===== config.mk =====
export PLATFORM = ihp-sg13g2
export DESIGN_NAME = uart_time_sender
export DESIGN_NICKNAME = d
export VERILOG_FILES = /design/src/rtl/uart_time_sender.sv
export SDC_FILE = /design/constraint.sdc
export NUM_CORES = 1
export LEC_CHECK = 0
export BUFFER_PORTS_ARGS = -buffer_cell sg13g2_buf_2
export CORE_UTILIZATION = 44
export CTS_BUF_LIST = sg13g2_buf_2 sg13g2_buf_4 sg13g2_buf_8
export CTS_CLUSTER_SIZE = 4
export DETAILED_ROUTE_END_ITERATION = 10
export PLACE_DENSITY = 0.61
export SKIP_LAST_GASP = 1
export SYNTH_ARGS = -nofsm -noshare
export SYNTH_HDL_FRONTEND = slang
export SYNTH_SLANG_ARGS = --single-unit

===== constraint.sdc =====
create_clock -name clk -period 4.3 [get_ports clk]
set_input_delay 0.86 -clock clk [delete_from_list [all_inputs] [get_ports clk]]
set_output_delay 0.86 -clock clk [all_outputs]
set_load 0.005 [all_outputs]

===== src/rtl/uart_time_sender.sv =====
// Snapshots hour/min/sec and sends "HH:MM:SS" plus end-of-line, one byte per start/busy handshake.
// Build macro UART_TIME_CRLF_EN inserts a CR (8'h0D) before the end-of-line byte.
module uart_time_sender #(
  parameter logic [7:0] SEP_CHAR = 8'h3A,
  parameter logic [7:0] EOL_CHAR = 8'h0A
) (
  input  logic       clk,
  input  logic       reset,
  input  logic       send_req,
  input  logic [4:0] hour,
  input  logic [5:0] min,
  input  logic [5:0] sec,
  input  logic       tx_busy,
  output logic       tx_start,
  output logic [7:0] tx_data,
  output logic       busy,
  output logic       done
);

  localparam logic [2:0] IDLE      = 3'd0;
  localparam logic [2:0] LOAD      = 3'd1;
  localparam logic [2:0] START     = 3'd2;
  localparam logic [2:0] WAIT_ACK  = 3'd3;
  localparam logic [2:0] WAIT_DONE = 3'd4;
  localparam logic [2:0] FINISH    = 3'd5;

`ifdef UART_TIME_CRLF_EN
  localparam logic [3:0] LAST_IDX = 4'd9;
`else
  localparam logic [3:0] LAST_IDX = 4'd8;
`endif

  logic [2:0] state;
  logic [3:0] idx;
  logic [4:0] snap_hour;
  logic [5:0] snap_min;
  logic [5:0] snap_sec;
  logic [7:0] h_tens, h_ones, m_tens, m_ones, s_tens, s_ones;
  logic [7:0] cur_byte;

  // Tens/ones split by comparison ladder; input is already clamped to 0..59.
  function automatic logic [15:0] to_ascii(input logic [5:0] v);
    logic [2:0] t;
    logic [5:0] r;
    if (v >= 6'd50) begin
      t = 3'd5; r = v - 6'd50;
    end else if (v >= 6'd40) begin
      t = 3'd4; r = v - 6'd40;
    end else if (v >= 6'd30) begin
      t = 3'd3; r = v - 6'd30;
    end else if (v >= 6'd20) begin
      t = 3'd2; r = v - 6'd20;
    end else if (v >= 6'd10) begin
      t = 3'd1; r = v - 6'd10;
    end else begin
      t = 3'd0; r = v;
    end
    return {8'h30 + {5'd0, t}, 8'h30 + {2'd0, r}};
  endfunction

  always_comb begin
    cur_byte = EOL_CHAR;
    case (idx)
      4'd0: cur_byte = h_tens;
      4'd1: cur_byte = h_ones;
      4'd2: cur_byte = SEP_CHAR;
      4'd3: cur_byte = m_tens;
      4'd4: cur_byte = m_ones;
      4'd5: cur_byte = SEP_CHAR;
      4'd6: cur_byte = s_tens;
      4'd7: cur_byte = s_ones;
`ifdef UART_TIME_CRLF_EN
      4'd8: cur_byte = 8'h0D;
`endif
      default: cur_byte = EOL_CHAR;
    endcase
  end

  always_ff @(posedge clk or posedge reset) begin
    if (reset) begin
      state     <= IDLE;
      idx       <= 4'd0;
      snap_hour <= 5'd0;
      snap_min  <= 6'd0;
      snap_sec  <= 6'd0;
      h_tens    <= 8'd0;
      h_ones    <= 8'd0;
      m_tens    <= 8'd0;
      m_ones    <= 8'd0;
      s_tens    <= 8'd0;
      s_ones    <= 8'd0;
      tx_start  <= 1'b0;
      tx_data   <= 8'd0;
    end else begin
      tx_start <= 1'b0;
      case (state)
        IDLE: begin
          if (send_req) begin
            snap_hour <= (hour > 5'd23) ? 5'd23 : hour;
            snap_min  <= (min > 6'd59) ? 6'd59 : min;
            snap_sec  <= (sec > 6'd59) ? 6'd59 : sec;
            state     <= LOAD;
          end
        end
        LOAD: begin
          {h_tens, h_ones} <= to_ascii({1'b0, snap_hour});
          {m_tens, m_ones} <= to_ascii(snap_min);
          {s_tens, s_ones} <= to_ascii(snap_sec);
          idx   <= 4'd0;
          state <= START;
        end
        START: begin
          // tx_data only ever changes here, so it is stable for the whole byte.
          if (!tx_busy) begin
            tx_start <= 1'b1;
            tx_data  <= cur_byte;
            state    <= WAIT_ACK;
          end
        end
        WAIT_ACK: begin
          if (tx_busy) state <= WAIT_DONE;
        end
        WAIT_DONE: begin
          if (!tx_busy) begin
            if (idx == LAST_IDX) begin
              state <= FINISH;
            end else begin
              idx   <= idx + 4'd1;
              state <= START;
            end
          end
        end
        FINISH:  state <= IDLE;
        default: state <= IDLE;
      endcase
    end
  end

  assign busy = (state != IDLE);
  assign done = (state == FINISH);

endmodule

* Yosys cells after proc, flatten, opt, wreduce, memory -nomap -nowiden
Cells that the tools add are included.
Cells by class: add/sub/neg operators 20, multipliers 0, div/mod/pow operators 0, order comparisons 16, equal/unequal tests 18, shift-type cells 0, muxes and demuxes 47, bitwise gates (word level) 1, reductions and logical operators 9
Operator list (count):
- $mux 6 | 18
- $pmux 8 s7 | 1
- $mux 3 | 12
- $ge 6x5->1 const B | 4
- $ge 6x6->1 const B | 4
- $sub 6x5->6 const B | 4
- $sub 6x6->6 const B | 4
- $add 6x3->7 const A | 3
- $add 6x6->7 const A | 3
- $eq 4x3->1 const B | 4
- $pmux 3 s5 | 1
- $ge 6x4->1 const B | 2
- $gt 6x6->1 const B | 2
- $mux 2 | 6
- $sub 5x5->6 const B | 2
- $sub 6x4->6 const B | 2
- $ge 5x5->1 const B | 2
- $ne 2x2->1 const B | 5
- $eq 4x2->1 const B | 2
- $mux 4 | 2
- $pmux 4 s2 | 1
- $eq 3x2->1 const B | 2
- $eq 3x3->1 const B | 2
- $sub 5x4->6 const B | 1
- other kinds (17) | 22
Word-level totals: bits in registers 81, latch bits 0, memory bits (writable) 0, memory bits (read-only) 0, logic and storage cells 124, memories 0

* Depth between registers and ports, before layout
Gate-level depths: netlist of run 1.
depth in word-level cells 8, gate-level depth with buffers 7

* Least setup slack after synthesis of run 1
Ideal clock, no wire load.
path kind input port to flip-flop, start in tx_busy, end reg tx_data[4], setup time 0.128 ns, arrival 1.430 ns, data required time 4.172 ns, setup slack 2.741 ns, cell stages on the path 5, path buffers 1, path through buf_2 > nor3_2 > and2_1 > o21ai_1 > o21ai_1
On the way: cells in the longest elaborated chain, start to end 2
RTL lines:
- start: declaration | line 13 | input logic tx_busy,
- $not 1->1 (no source line)
- $reduce_and 2->1 (no source line)
- end signal: assignment | line 116 | tx_data <= cur_byte;
- end: declaration | line 15 | output logic [7:0] tx_data,
No other way between the ends. A chain may end at the register's enable or synchronous reset.

* Worst setup path in the final report of run 1
start reg state[0], end out busy
On the way: cells in the longest elaborated chain, start to end 1
RTL lines:
- start: declaration | line 33 | logic [2:0] state;
- start signal: assignment | line 81 | state <= IDLE;
- start signal: assignment | line 102 | state <= LOAD;
- start signal: assignment | line 110 | state <= START;
- $reduce_bool 3->1 | line 139 | assign busy = (state != IDLE);
- end: declaration | line 16 | output logic busy,
No other way between the ends.

==> results.md, run 1 <==
- Status: finished clean
- Yosys warns: 1
- RR Startpoint: state[0]
- Post-Syn Nets: 354
- Place WS: 2380 ps
- Drt first pass iters: 4
- CTS tree: built
- Max Clock Freq: 0.593 GHz
- Remaining DRCs: 0
- Syn Area/Cell: 16.3 sq um
- Synth cell types: 33
- Critical-path top delay cell: nor2_1
- Period Utilization, post-route: 0.392
- Via Count: 2,374
- Routed Antenna Nets: 0
- Data required time of the worst path: 3440 ps
- Number of global-route vias before repair: 2,465
- Fin. Hold Viols: 0
- Seq cells post-synth: 53
- CTS buffer count: 9
- Io pins: 32
- CP max FO: 6
- VDD IR max: 0.00326 V
- Routed len/inst: 21.9 um
- Share of layout cells above drive strength 1: 0.119
- Register-to-Register Setup Slack: 2960 ps
- Initial DRC Count: 110
- Via density: 6.17
- Drt total wl: 8.44 mm
- Max_cap viols: 0
- Die Ht: 146 um
- Post-synthesis compound-gate area fraction: 0.171
- Capturing point of the worst reg2reg path: snap_sec[5]
- Worst path bufs/invs: 1
- Hold Path End: tx_data[6]
- Slew headroom: 0.902
- Diode count: 0
- Placed Cells: 373
- Total Neg Setup Slack: 0 ps
- Pleak: 392 nW
- Most common cell after layout, fill and taps aside: o21ai_1
- Post-synthesis xor/xnor area fraction: 0.00805
- Worst r2r path cells: 5
- Main combinational cell family by area after synthesis: simple AND/OR/NAND/NOR gates
- Hold Path Class: reg2reg
- Largest net degree at the start of global routing: 9
- Root Driver: buf_4
- Final Max Slew Viols: 0
- Post-Syn Instances: 333
- Cell area after placement: 5630 sq um
- Min-delay src: tx_data[6]
- NumNets Final: 405
- Post-DP HPWL: 6.58 mm
- Critical path arrival: 830 ps
- CTS resizes: 0
- Hold Path Depth: 1
- Total global-route track usage: 0.0569
- Setup bufs post-CTS: 0
- Number of fill cells: 702
- Unrepaired setup endpoints after global routing: false
- P per Cell Area: 319 nW/um^2
- Finished Core Util: 0.495
- Die width: 146 um
- Element type at the critical path end: output port
- Hold_buf cts: 0
- Post-synthesis sequential area ratio: 0.480
- Final GP Congestion: 0.493
- Mapped Area: 5410 sq um
- Area delta synth->final: 6.81%
- Sink Count: 53
- Die ar.: 21,300 sq um
- Simple-Gate Fraction of Synth Area: 0.197
- Skew-Pair Late Insertion Delay: 240 ps
- Final Critical Period: 1690 ps
- CP max stage delay: 200 ps
- Global-route wire length before repair: 14.2 mm
- Crit-path cells: nor2_1 -> nand2_1 -> buf_2
- Multiplexer area fraction after synthesis: 0.0751
- I/O Buffers: 30
- Finished Cell Area: 5780 sq um
- Finished Layout Cells: 385
- Most frequent cells in the layout: o21ai_1 (54), dfrbpq_1 (53), nand2_1 (34), buf_1 (34), buf_2 (30)
- Delay-heaviest family, CP: simple AND/OR/NAND/NOR gates
- Setup ws final: 2610 ps
- FP Rows: 28
- Final Skew: 7.79 ps
- Clock Tree Buf Depth: 2
- CTS H-Tree Depth: 3
- Critical path launch point type: flip-flop
- Worst-Margin Slew: 247 ps
- Max-fanout violation count: 0
- Worst hold margin: 283 ps
- N_taps: 0
- CP Class: reg2out
- Core Box Area: 11,700 sq um
- Final Power: 1.85 mW
- Starting density of the core: 0.463
- CTS clk-pin slew, worst paths: 50 ps
- Gr ovfl total: 0
- Initial antenna violation count: 0
- Final setup violation count: 0
metal layers:
layer / global-route usage / wire length [um]
Metal5: 0 / 0
Metal2: 0.135 / 4140
Metal3: 0.0966 / 4110
Metal4: 0 / 190
how the worst max path moves through the flow:
stage / from / to / slack (ps) / cells after the start
finish: state[0] / busy / 2610 / 3
global route: state[1] / busy / 2510 / 3
global placement: reset / idx[3] / 2400 / 5
CTS: state[0] / busy / 2590 / 3
detailed placement: reset / idx[3] / 2380 / 5
floorplan: reset / h_ones[0] / 2300 / 1
registers in the layout, indices dropped and copies added (netlist names):
signal     cells
tx_data        7
snap_min       6
snap_sec       6
h_ones         5
snap_hour      5
idx            4
m_ones         4
s_ones         4
m_tens         3
s_tens         3
state          3
h_tens         2
tx_start       1
worst reg2reg max path, stage delays in order (launching register included):
cell	delay [ps]
dfrbpq_1	190
nor2_1	200
nand2_1	290
buf_1	200
buf_1	170
mux2_2	170
Yosys cell counts:
master / number / area (sq um)
a21o_1: 5 / 63.5
a21oi_1: 14 / 127
a221oi_1: 4 / 58.1
a22oi_1: 17 / 184
and2_1: 12 / 109
and3_1: 2 / 25.4
buf_1: 7 / 50.8
buf_16: 1 / 45.4
buf_2: 9 / 81.6
buf_4: 5 / 72.6
buf_8: 2 / 47.2
dfrbpq_1: 53 / 2600
inv_1: 13 / 70.8
mux2_1: 17 / 308
mux2_2: 3 / 59.9
mux4_1: 1 / 38.1
nand2_1: 34 / 247
nand2b_1: 6 / 54.4
nand2b_2: 1 / 14.5
nand3_1: 5 / 45.4
nand3b_1: 1 / 12.7
nand4_1: 4 / 43.5
nor2_1: 22 / 160
nor2b_1: 21 / 191
nor2b_2: 2 / 25.4
nor3_1: 5 / 45.4
nor3_2: 1 / 16.3
nor4_1: 3 / 32.7
o21ai_1: 54 / 490
or2_1: 5 / 45.4
tielo: 1 / 7.26
xnor2_1: 2 / 29.0
xor2_1: 1 / 14.5
logic make-up after synthesis:
logic type | after synthesis
XOR/XNOR | 3
AND/OR/NAND/NOR | 124
flip-flops | 53
other | 1
buffers and inverters | 37
AO/OA/AOI/OAI | 94
multiplexers | 21
power by group:
part           total, mW  internal [mW]  switching [mW]
clock network      0.180         0.0792           0.101
logic              0.628          0.305           0.323
registers           1.04          0.942          0.0959
final cells by class:
type / instances / area (sq um) / area share
tie: 1 / 7.26 / 0.00126
clock inverter: 3 / 16.3 / 0.00282
inverter: 13 / 70.8 / 0.0122
multi-input combinational: 242 / 2440 / 0.422
timing repair buffer: 64 / 519 / 0.0898
clock buffer: 9 / 131 / 0.0226
sequential: 53 / 2600 / 0.449
No activity file was read; power rests on OpenSTA's default activity.
==> run 2, diff against run 1 <==
==> constraint.sdc (replaced) <==
create_clock -name clk -period 1.6 [get_ports clk]
set_input_delay 0.32 -clock clk [delete_from_list [all_inputs] [get_ports clk]]
set_output_delay 0.32 -clock clk [all_outputs]
set_load 0.005 [all_outputs]
==> run 2 against run 1 <==
Effect of this change: routed wire length about the same; register-to-register slack got worse by 2500 ps; clock skew increased by 1.5 ps; worst setup slack got worse by 2200 ps; first-iteration DRC count unchanged; largest cell class unchanged; largest power group unchanged; highest routed layer unchanged.
==> results.md, run 2 (synthesized netlist as in run 1, its figures left out) <==
- Status: finished clean
- Clock Tree Buf Depth: 2 (unchanged)
- Drt total wl: 8.44 mm (about the same)
- Routed length on Metal3: 4.08 mm (-0.61%)
- Sequential cell area: 2600 sq um (unchanged)
- N_taps: 0 (unchanged)
- Total global-route track usage: 0.0569 (unchanged)
- VDD IR max: 0.00881 V (+170%)
- Diode count: 0 (unchanged)
- CP Class: reg2out
- Routed Antenna Nets: 0 (unchanged)
- Post-DP HPWL: 6.61 mm (+0.51%)
- Setup bufs post-CTS: 0 (unchanged)
- Number of global-route vias before repair: 2,449 (-0.65%)
- Critical path launch point type: flip-flop
- Gr ovfl total: 0 (unchanged)
- Sink Count: 53 (unchanged)
- I/O Buffers: 30 (unchanged)
- Top flop regs: tx_data x7, snap_min x6, snap_sec x6
- Final Critical Period: 1230 ps
- CTS H-Tree Depth: 3 (unchanged)
- Max-fanout violation count: 0 (unchanged)
- Drt first pass iters: 4 (unchanged)
- Io pins: 32 (unchanged)
- CTS tree: built
- Data required time of the worst path: 1280 ps (-2160 ps)
- Via density: 6.11 (-0.91%)
- Total Neg Setup Slack: 0 ps (unchanged)
- Share of layout cells above drive strength 1: 0.128 (+0.00840)
- Largest net degree at the start of global routing: 9 (unchanged)
- Initial DRC Count: 110 (unchanged)
- Remaining DRCs: 0 (unchanged)
- Fin. Hold Viols: 0 (unchanged)
- Most common cell after layout, fill and taps aside: o21ai_1
- Initial antenna violation count: 0 (unchanged)
- Final setup violation count: 0 (unchanged)
- Core Box Area: 11,700 sq um (unchanged)
- Finished Cell Area: 5840 sq um (+0.97%)
- Most flops, register: tx_data
- CP max FO: 8 (+2)
- Final Skew: 9.30 ps (+1.51 ps)
- Die ar.: 21,300 sq um (unchanged)
- Root Driver: buf_4
- Hold Path Class: in2reg
- Max reg flops: 7 (unchanged)
- Area delta synth->final: 7.84%
- Pleak: 388 nW (-1.0%)
- Routed Metal2 length: 4.25 mm (+2.7%)
- Starting density of the core: 0.463 (unchanged)
- CTS clk-pin slew, worst paths: 50 ps (about the same)
- Skew-Pair Late Insertion Delay: 230 ps (about the same)
- Cell area after placement: 5690 sq um (+1.0%)
- FP Rows: 28 (unchanged)
- Via Count: 2,389 (+0.63%)
- Element type at the critical path end: output port
- Max Clock Freq: 0.811 GHz
- Most frequent cells in the layout: o21ai_1 (54), dfrbpq_1 (53), buf_1 (36)
- Global-route wire length before repair: 14.3 mm (+0.56%)
- P per Cell Area: 851 nW/um^2 (+170%)
- Die Ht: 146 um (unchanged)
- CTS resizes: 0 (unchanged)
- Die width: 146 um (unchanged)
- Period Utilization, post-route: 0.771
- Final Max Slew Viols: 0 (unchanged)
- Worst-Margin Slew: 257 ps (+10.5 ps)
- Critical path arrival: 910 ps (+80 ps)
- Area of the multi-input gates: 2440 sq um (unchanged)
- Max_cap viols: 0 (unchanged)
- NumNets Final: 411 (+1.5%)
- Slew headroom: 0.897 (-0.00419)
- Number of fill cells: 706 (+0.57%)
- Routed len/inst: 21.6 um (-1.5%)
- Hold_buf cts: 0 (unchanged)
- Unrepaired setup endpoints after global routing: false
- CTS buffer count: 9 (unchanged)
- DR WL Metal4: 107 um (-44%)
- Final GP Congestion: 0.505 (+2.5%)
run 2: cell count changes in the layout (fill, tap and decap cells not counted):
cell,delta
buf_4,+1
buf_2,+3
buf_1,+2
run 2: worst paths after layout:
kind / startpoint / end / slack, ps / cells after the start
worst max-delay path: state[2] / busy / 370 / 4
worst min-delay path: sec[2] / snap_sec[2] / 270 / 3
worst max register to register: snap_sec[3] / s_ones[1] / 430 / 6
worst min register to register: tx_data[6] / tx_data[6] / 280 / 1
max in group asynchronous: reset / snap_sec[2] / 760 / 4
min in group asynchronous: reset / snap_hour[4] / 450 / 2
run 2: critical path, stage by stage, from the launching register on:
cell and delay [ps]:
dfrbpq_1 240, inv_1 80, buf_1 180, nand2_1 80, buf_2 90
run 2: area by class of cell:
class / count / area share
multi-input cells: 242 / 0.418
clock inverters: 3 / 0.00280
inverters: 13 / 0.0121
flip-flops and latches: 53 / 0.445
repair buffers: 70 / 0.0985
clock buffers: 9 / 0.0224
tie cells: 1 / 0.00124
run 2: report_power, final:
group | switching, mW | internal (mW) | total (mW)
Sequential | 0.274 | 2.53 | 2.81
Clock | 0.267 | 0.213 | 0.481
Combinational | 0.850 | 0.831 | 1.68
run 2: per-stage QoR:
step / cells / hold slack, ps / setup slack [ps] / power [mW] / utilization
final: 391 / 267 / 367 / 4.97 / 0.500
after global routing: 391 / 251 / 263 / 5.31 / 0.500
after CTS: 391 / 251 / 352 / 5.01 / 0.500
after detailed placement: 379 / 267 / 390 / 4.53 / 0.487
after global placement: 379 / 268 / 389 / 4.49 / 0.487
after floorplan: 333 / 260 / 144 / 4.22 / -
run 2: metal layers:
metal   track usage  share of wire
Metal4            0          0.013
Metal5            0              0
Metal3       0.0965           0.48
Metal2        0.136           0.50
==> run 3, diff against run 2 <==
==> constraint.sdc (replaced) <==
create_clock -name clk -period 1.3 [get_ports clk]
set_input_delay 0.26 -clock clk [delete_from_list [all_inputs] [get_ports clk]]
set_output_delay 0.26 -clock clk [all_outputs]
set_load 0.005 [all_outputs]
==> run 3 against run 2 <==
Effect of this change: clock power is 23% higher; register-to-register slack lost 240 ps; die area unchanged; critical path depth up 2; sequential share of layout area down 0.083 points; worst setup slack got worse by 170 ps.
==> results.md, run 3 (synthesized netlist as in run 1, its figures left out) <==
- Sequential Power Share: 0.566 (about the same)
- Place WS: 179 ps (-210 ps)
- Global-route wire length before repair: 14.3 mm (+0.35%)
- Most frequent cells in the layout: o21ai_1 (54), dfrbpq_1 (53), buf_1 (36)
- Area of the multi-input gates: 2440 sq um (unchanged)
- Final Skew: 7.60 ps (-1.70 ps)
- CTS clk-pin slew, worst paths: 50 ps (about the same)
- Total Neg Setup Slack: 0 ps (unchanged)
- Post-DP HPWL: 6.78 mm (+2.6%)
- Period Utilization, post-route: 0.852
- Most common cell after layout, fill and taps aside: o21ai_1
- Die Ht: 146 um (unchanged)
- CTS H-Tree Depth: 3 (unchanged)
- Initial DRC Count: 142 (+29%)
- Hold_buf cts: 0 (unchanged)
- Sink Count: 53 (unchanged)
- Pleak: 391 nW (+0.93%)
- Clk pwr share: 0.096 (about the same)
- Max_cap viols: 0 (unchanged)
- Sequential cell area: 2600 sq um (unchanged)
- Sw Share: 0.282 (+0.00184)
- Slew headroom: 0.905 (+0.00762)
- Fin. Hold Viols: 0 (unchanged)
- Clock Tree Buf Depth: 2 (unchanged)
- Hold Path Class: in2reg
- Worst hold margin: 213 ps (-54.3 ps)
- Diode count: 0 (unchanged)
- Area delta synth->final: 8.05%
- Drt total wl: 8.58 mm (+1.7%)
- N_taps: 0 (unchanged)
- P per Cell Area: 1050 nW/um^2 (+23%)
- Setup ws final: 193 ps (-174 ps)
- Core Box Area: 11,700 sq um (unchanged)
- Most flops, register: tx_data
- CTS tree: built
- I/O Buffers: 30 (unchanged)
- FP Rows: 28 (unchanged)
- CP max FO: 6 (-2)
- Drt first pass iters: 4 (unchanged)
- Root Driver: buf_4
- Final Max Slew Viols: 0 (unchanged)
- Critical path arrival: 1220 ps (+310 ps)
- Die width: 146 um (unchanged)
- Number of global-route vias before repair: 2,515 (+2.7%)
- Final Critical Period: 1110 ps
- Data required time of the worst path: 1410 ps (+130 ps)
- Metal2 usage: 0.138 (+0.00216)
- NetSw: 1.73 mW (+24%)
- Final GP Congestion: 0.510 (+0.93%)
- Number of fill cells: 696 (-1.4%)
- Max Clock Freq: 0.903 GHz
- GRT busiest layer: Metal2
- Final setup violation count: 0 (unchanged)
- Setup bufs post-CTS: 0 (unchanged)
- Remaining DRCs: 0 (unchanged)
- Unrepaired setup endpoints after global routing: false
- CTS buffer count: 9 (unchanged)
- Via Count: 2,388 (-0.042%)
- Total global-route track usage: 0.0579 (+0.000936)
- Routing usage on Metal3: 0.0981 (+0.00164)
- Largest net degree at the start of global routing: 9 (unchanged)
- Element type at the critical path end: flip-flop
- Combinational share of power: 0.338 (about the same)
- CTS resizes: 0 (unchanged)
- Skew-Pair Late Insertion Delay: 230 ps (about the same)
- Status: finished clean
- Top flop regs: tx_data x7, snap_min x6, snap_sec x6
- Via density: 6.11 (about the same)
- Max reg flops: 7 (unchanged)
- CP Class: reg2reg
- Starting density of the core: 0.463 (unchanged)
- Critical path launch point type: flip-flop
- Die ar.: 21,300 sq um (unchanged)
- Max-fanout violation count: 0 (unchanged)
- Routed len/inst: 22.0 um (+1.7%)
- Routed Antenna Nets: 0 (unchanged)
- Share of layout cells above drive strength 1: 0.130 (+0.00256)
- NumNets Final: 411 (unchanged)
- Io pins: 32 (unchanged)
- Initial antenna violation count: 0 (unchanged)
- Worst-Margin Slew: 238 ps (-19.1 ps)
- Power Internal: 4.40 mW (+23%)
- Gr ovfl total: 0 (unchanged)
- Global Route Metal4 Usage: 0 (unchanged)
- VDD IR max: 0.00968 V (+9.8%)
run 3: worst max-delay path, cell delays in order, from the launching register on:
cell	delay, ps
dfrbpq_1	220
buf_1	110
nor2_1	110
a22oi_1	100
a221oi_1	220
xnor2_1	150
o21ai_1	70
run 3: cell type report:
class	count	area share
clock buffers	9	0.0223
repair buffers	70	0.0999
inverters	13	0.0124
tie cells	1	0.00124
flip-flops and latches	53	0.444
multi-input cells	242	0.417
clock inverters	3	0.00279
run 3: through the flow:
step,power (mW),area [sq um],cells,utilization
floorplan,5.20,5410,333,-
global placement,5.54,5700,379,0.488
detailed placement,5.58,5700,379,0.488
CTS,6.18,5850,391,0.500
global route,6.56,5850,391,0.500
finish,6.13,5850,391,0.500
run 3: power by group through the flow:
stage / Sequential [mW] / Clock, mW / Combinational [mW]
floorplan: 3.33 / 0 / 1.86
global placement: 3.50 / 0 / 2.04
detailed placement: 3.52 / 0 / 2.06
CTS: 3.49 / 0.624 / 2.07
global route: 3.55 / 0.677 / 2.33
finish: 3.47 / 0.590 / 2.07
run 3: final timing paths:
kind | start | endpoint | slack (ps) | cells after the start
worst min-delay path | sec[2] | snap_sec[2] | 210 | 3
worst max-delay path | snap_sec[3] | s_ones[1] | 190 | 6
min in group asynchronous | reset | snap_sec[0] | 300 | 2
worst max register to register | snap_sec[3] | s_ones[1] | 190 | 6
max in group asynchronous | reset | idx[3] | 670 | 4
worst min register to register | tx_data[6] | tx_data[6] | 280 | 1
run 3: routing by layer:
metal | share of wire | vias up | wire length, um
Metal5 | 0 | - | 0
Metal4 | 0.020 | 0 | 168
Metal2 | 0.50 | 1042 | 4270
Metal1 | - | 1314 | -
Metal3 | 0.48 | 32 | 4150
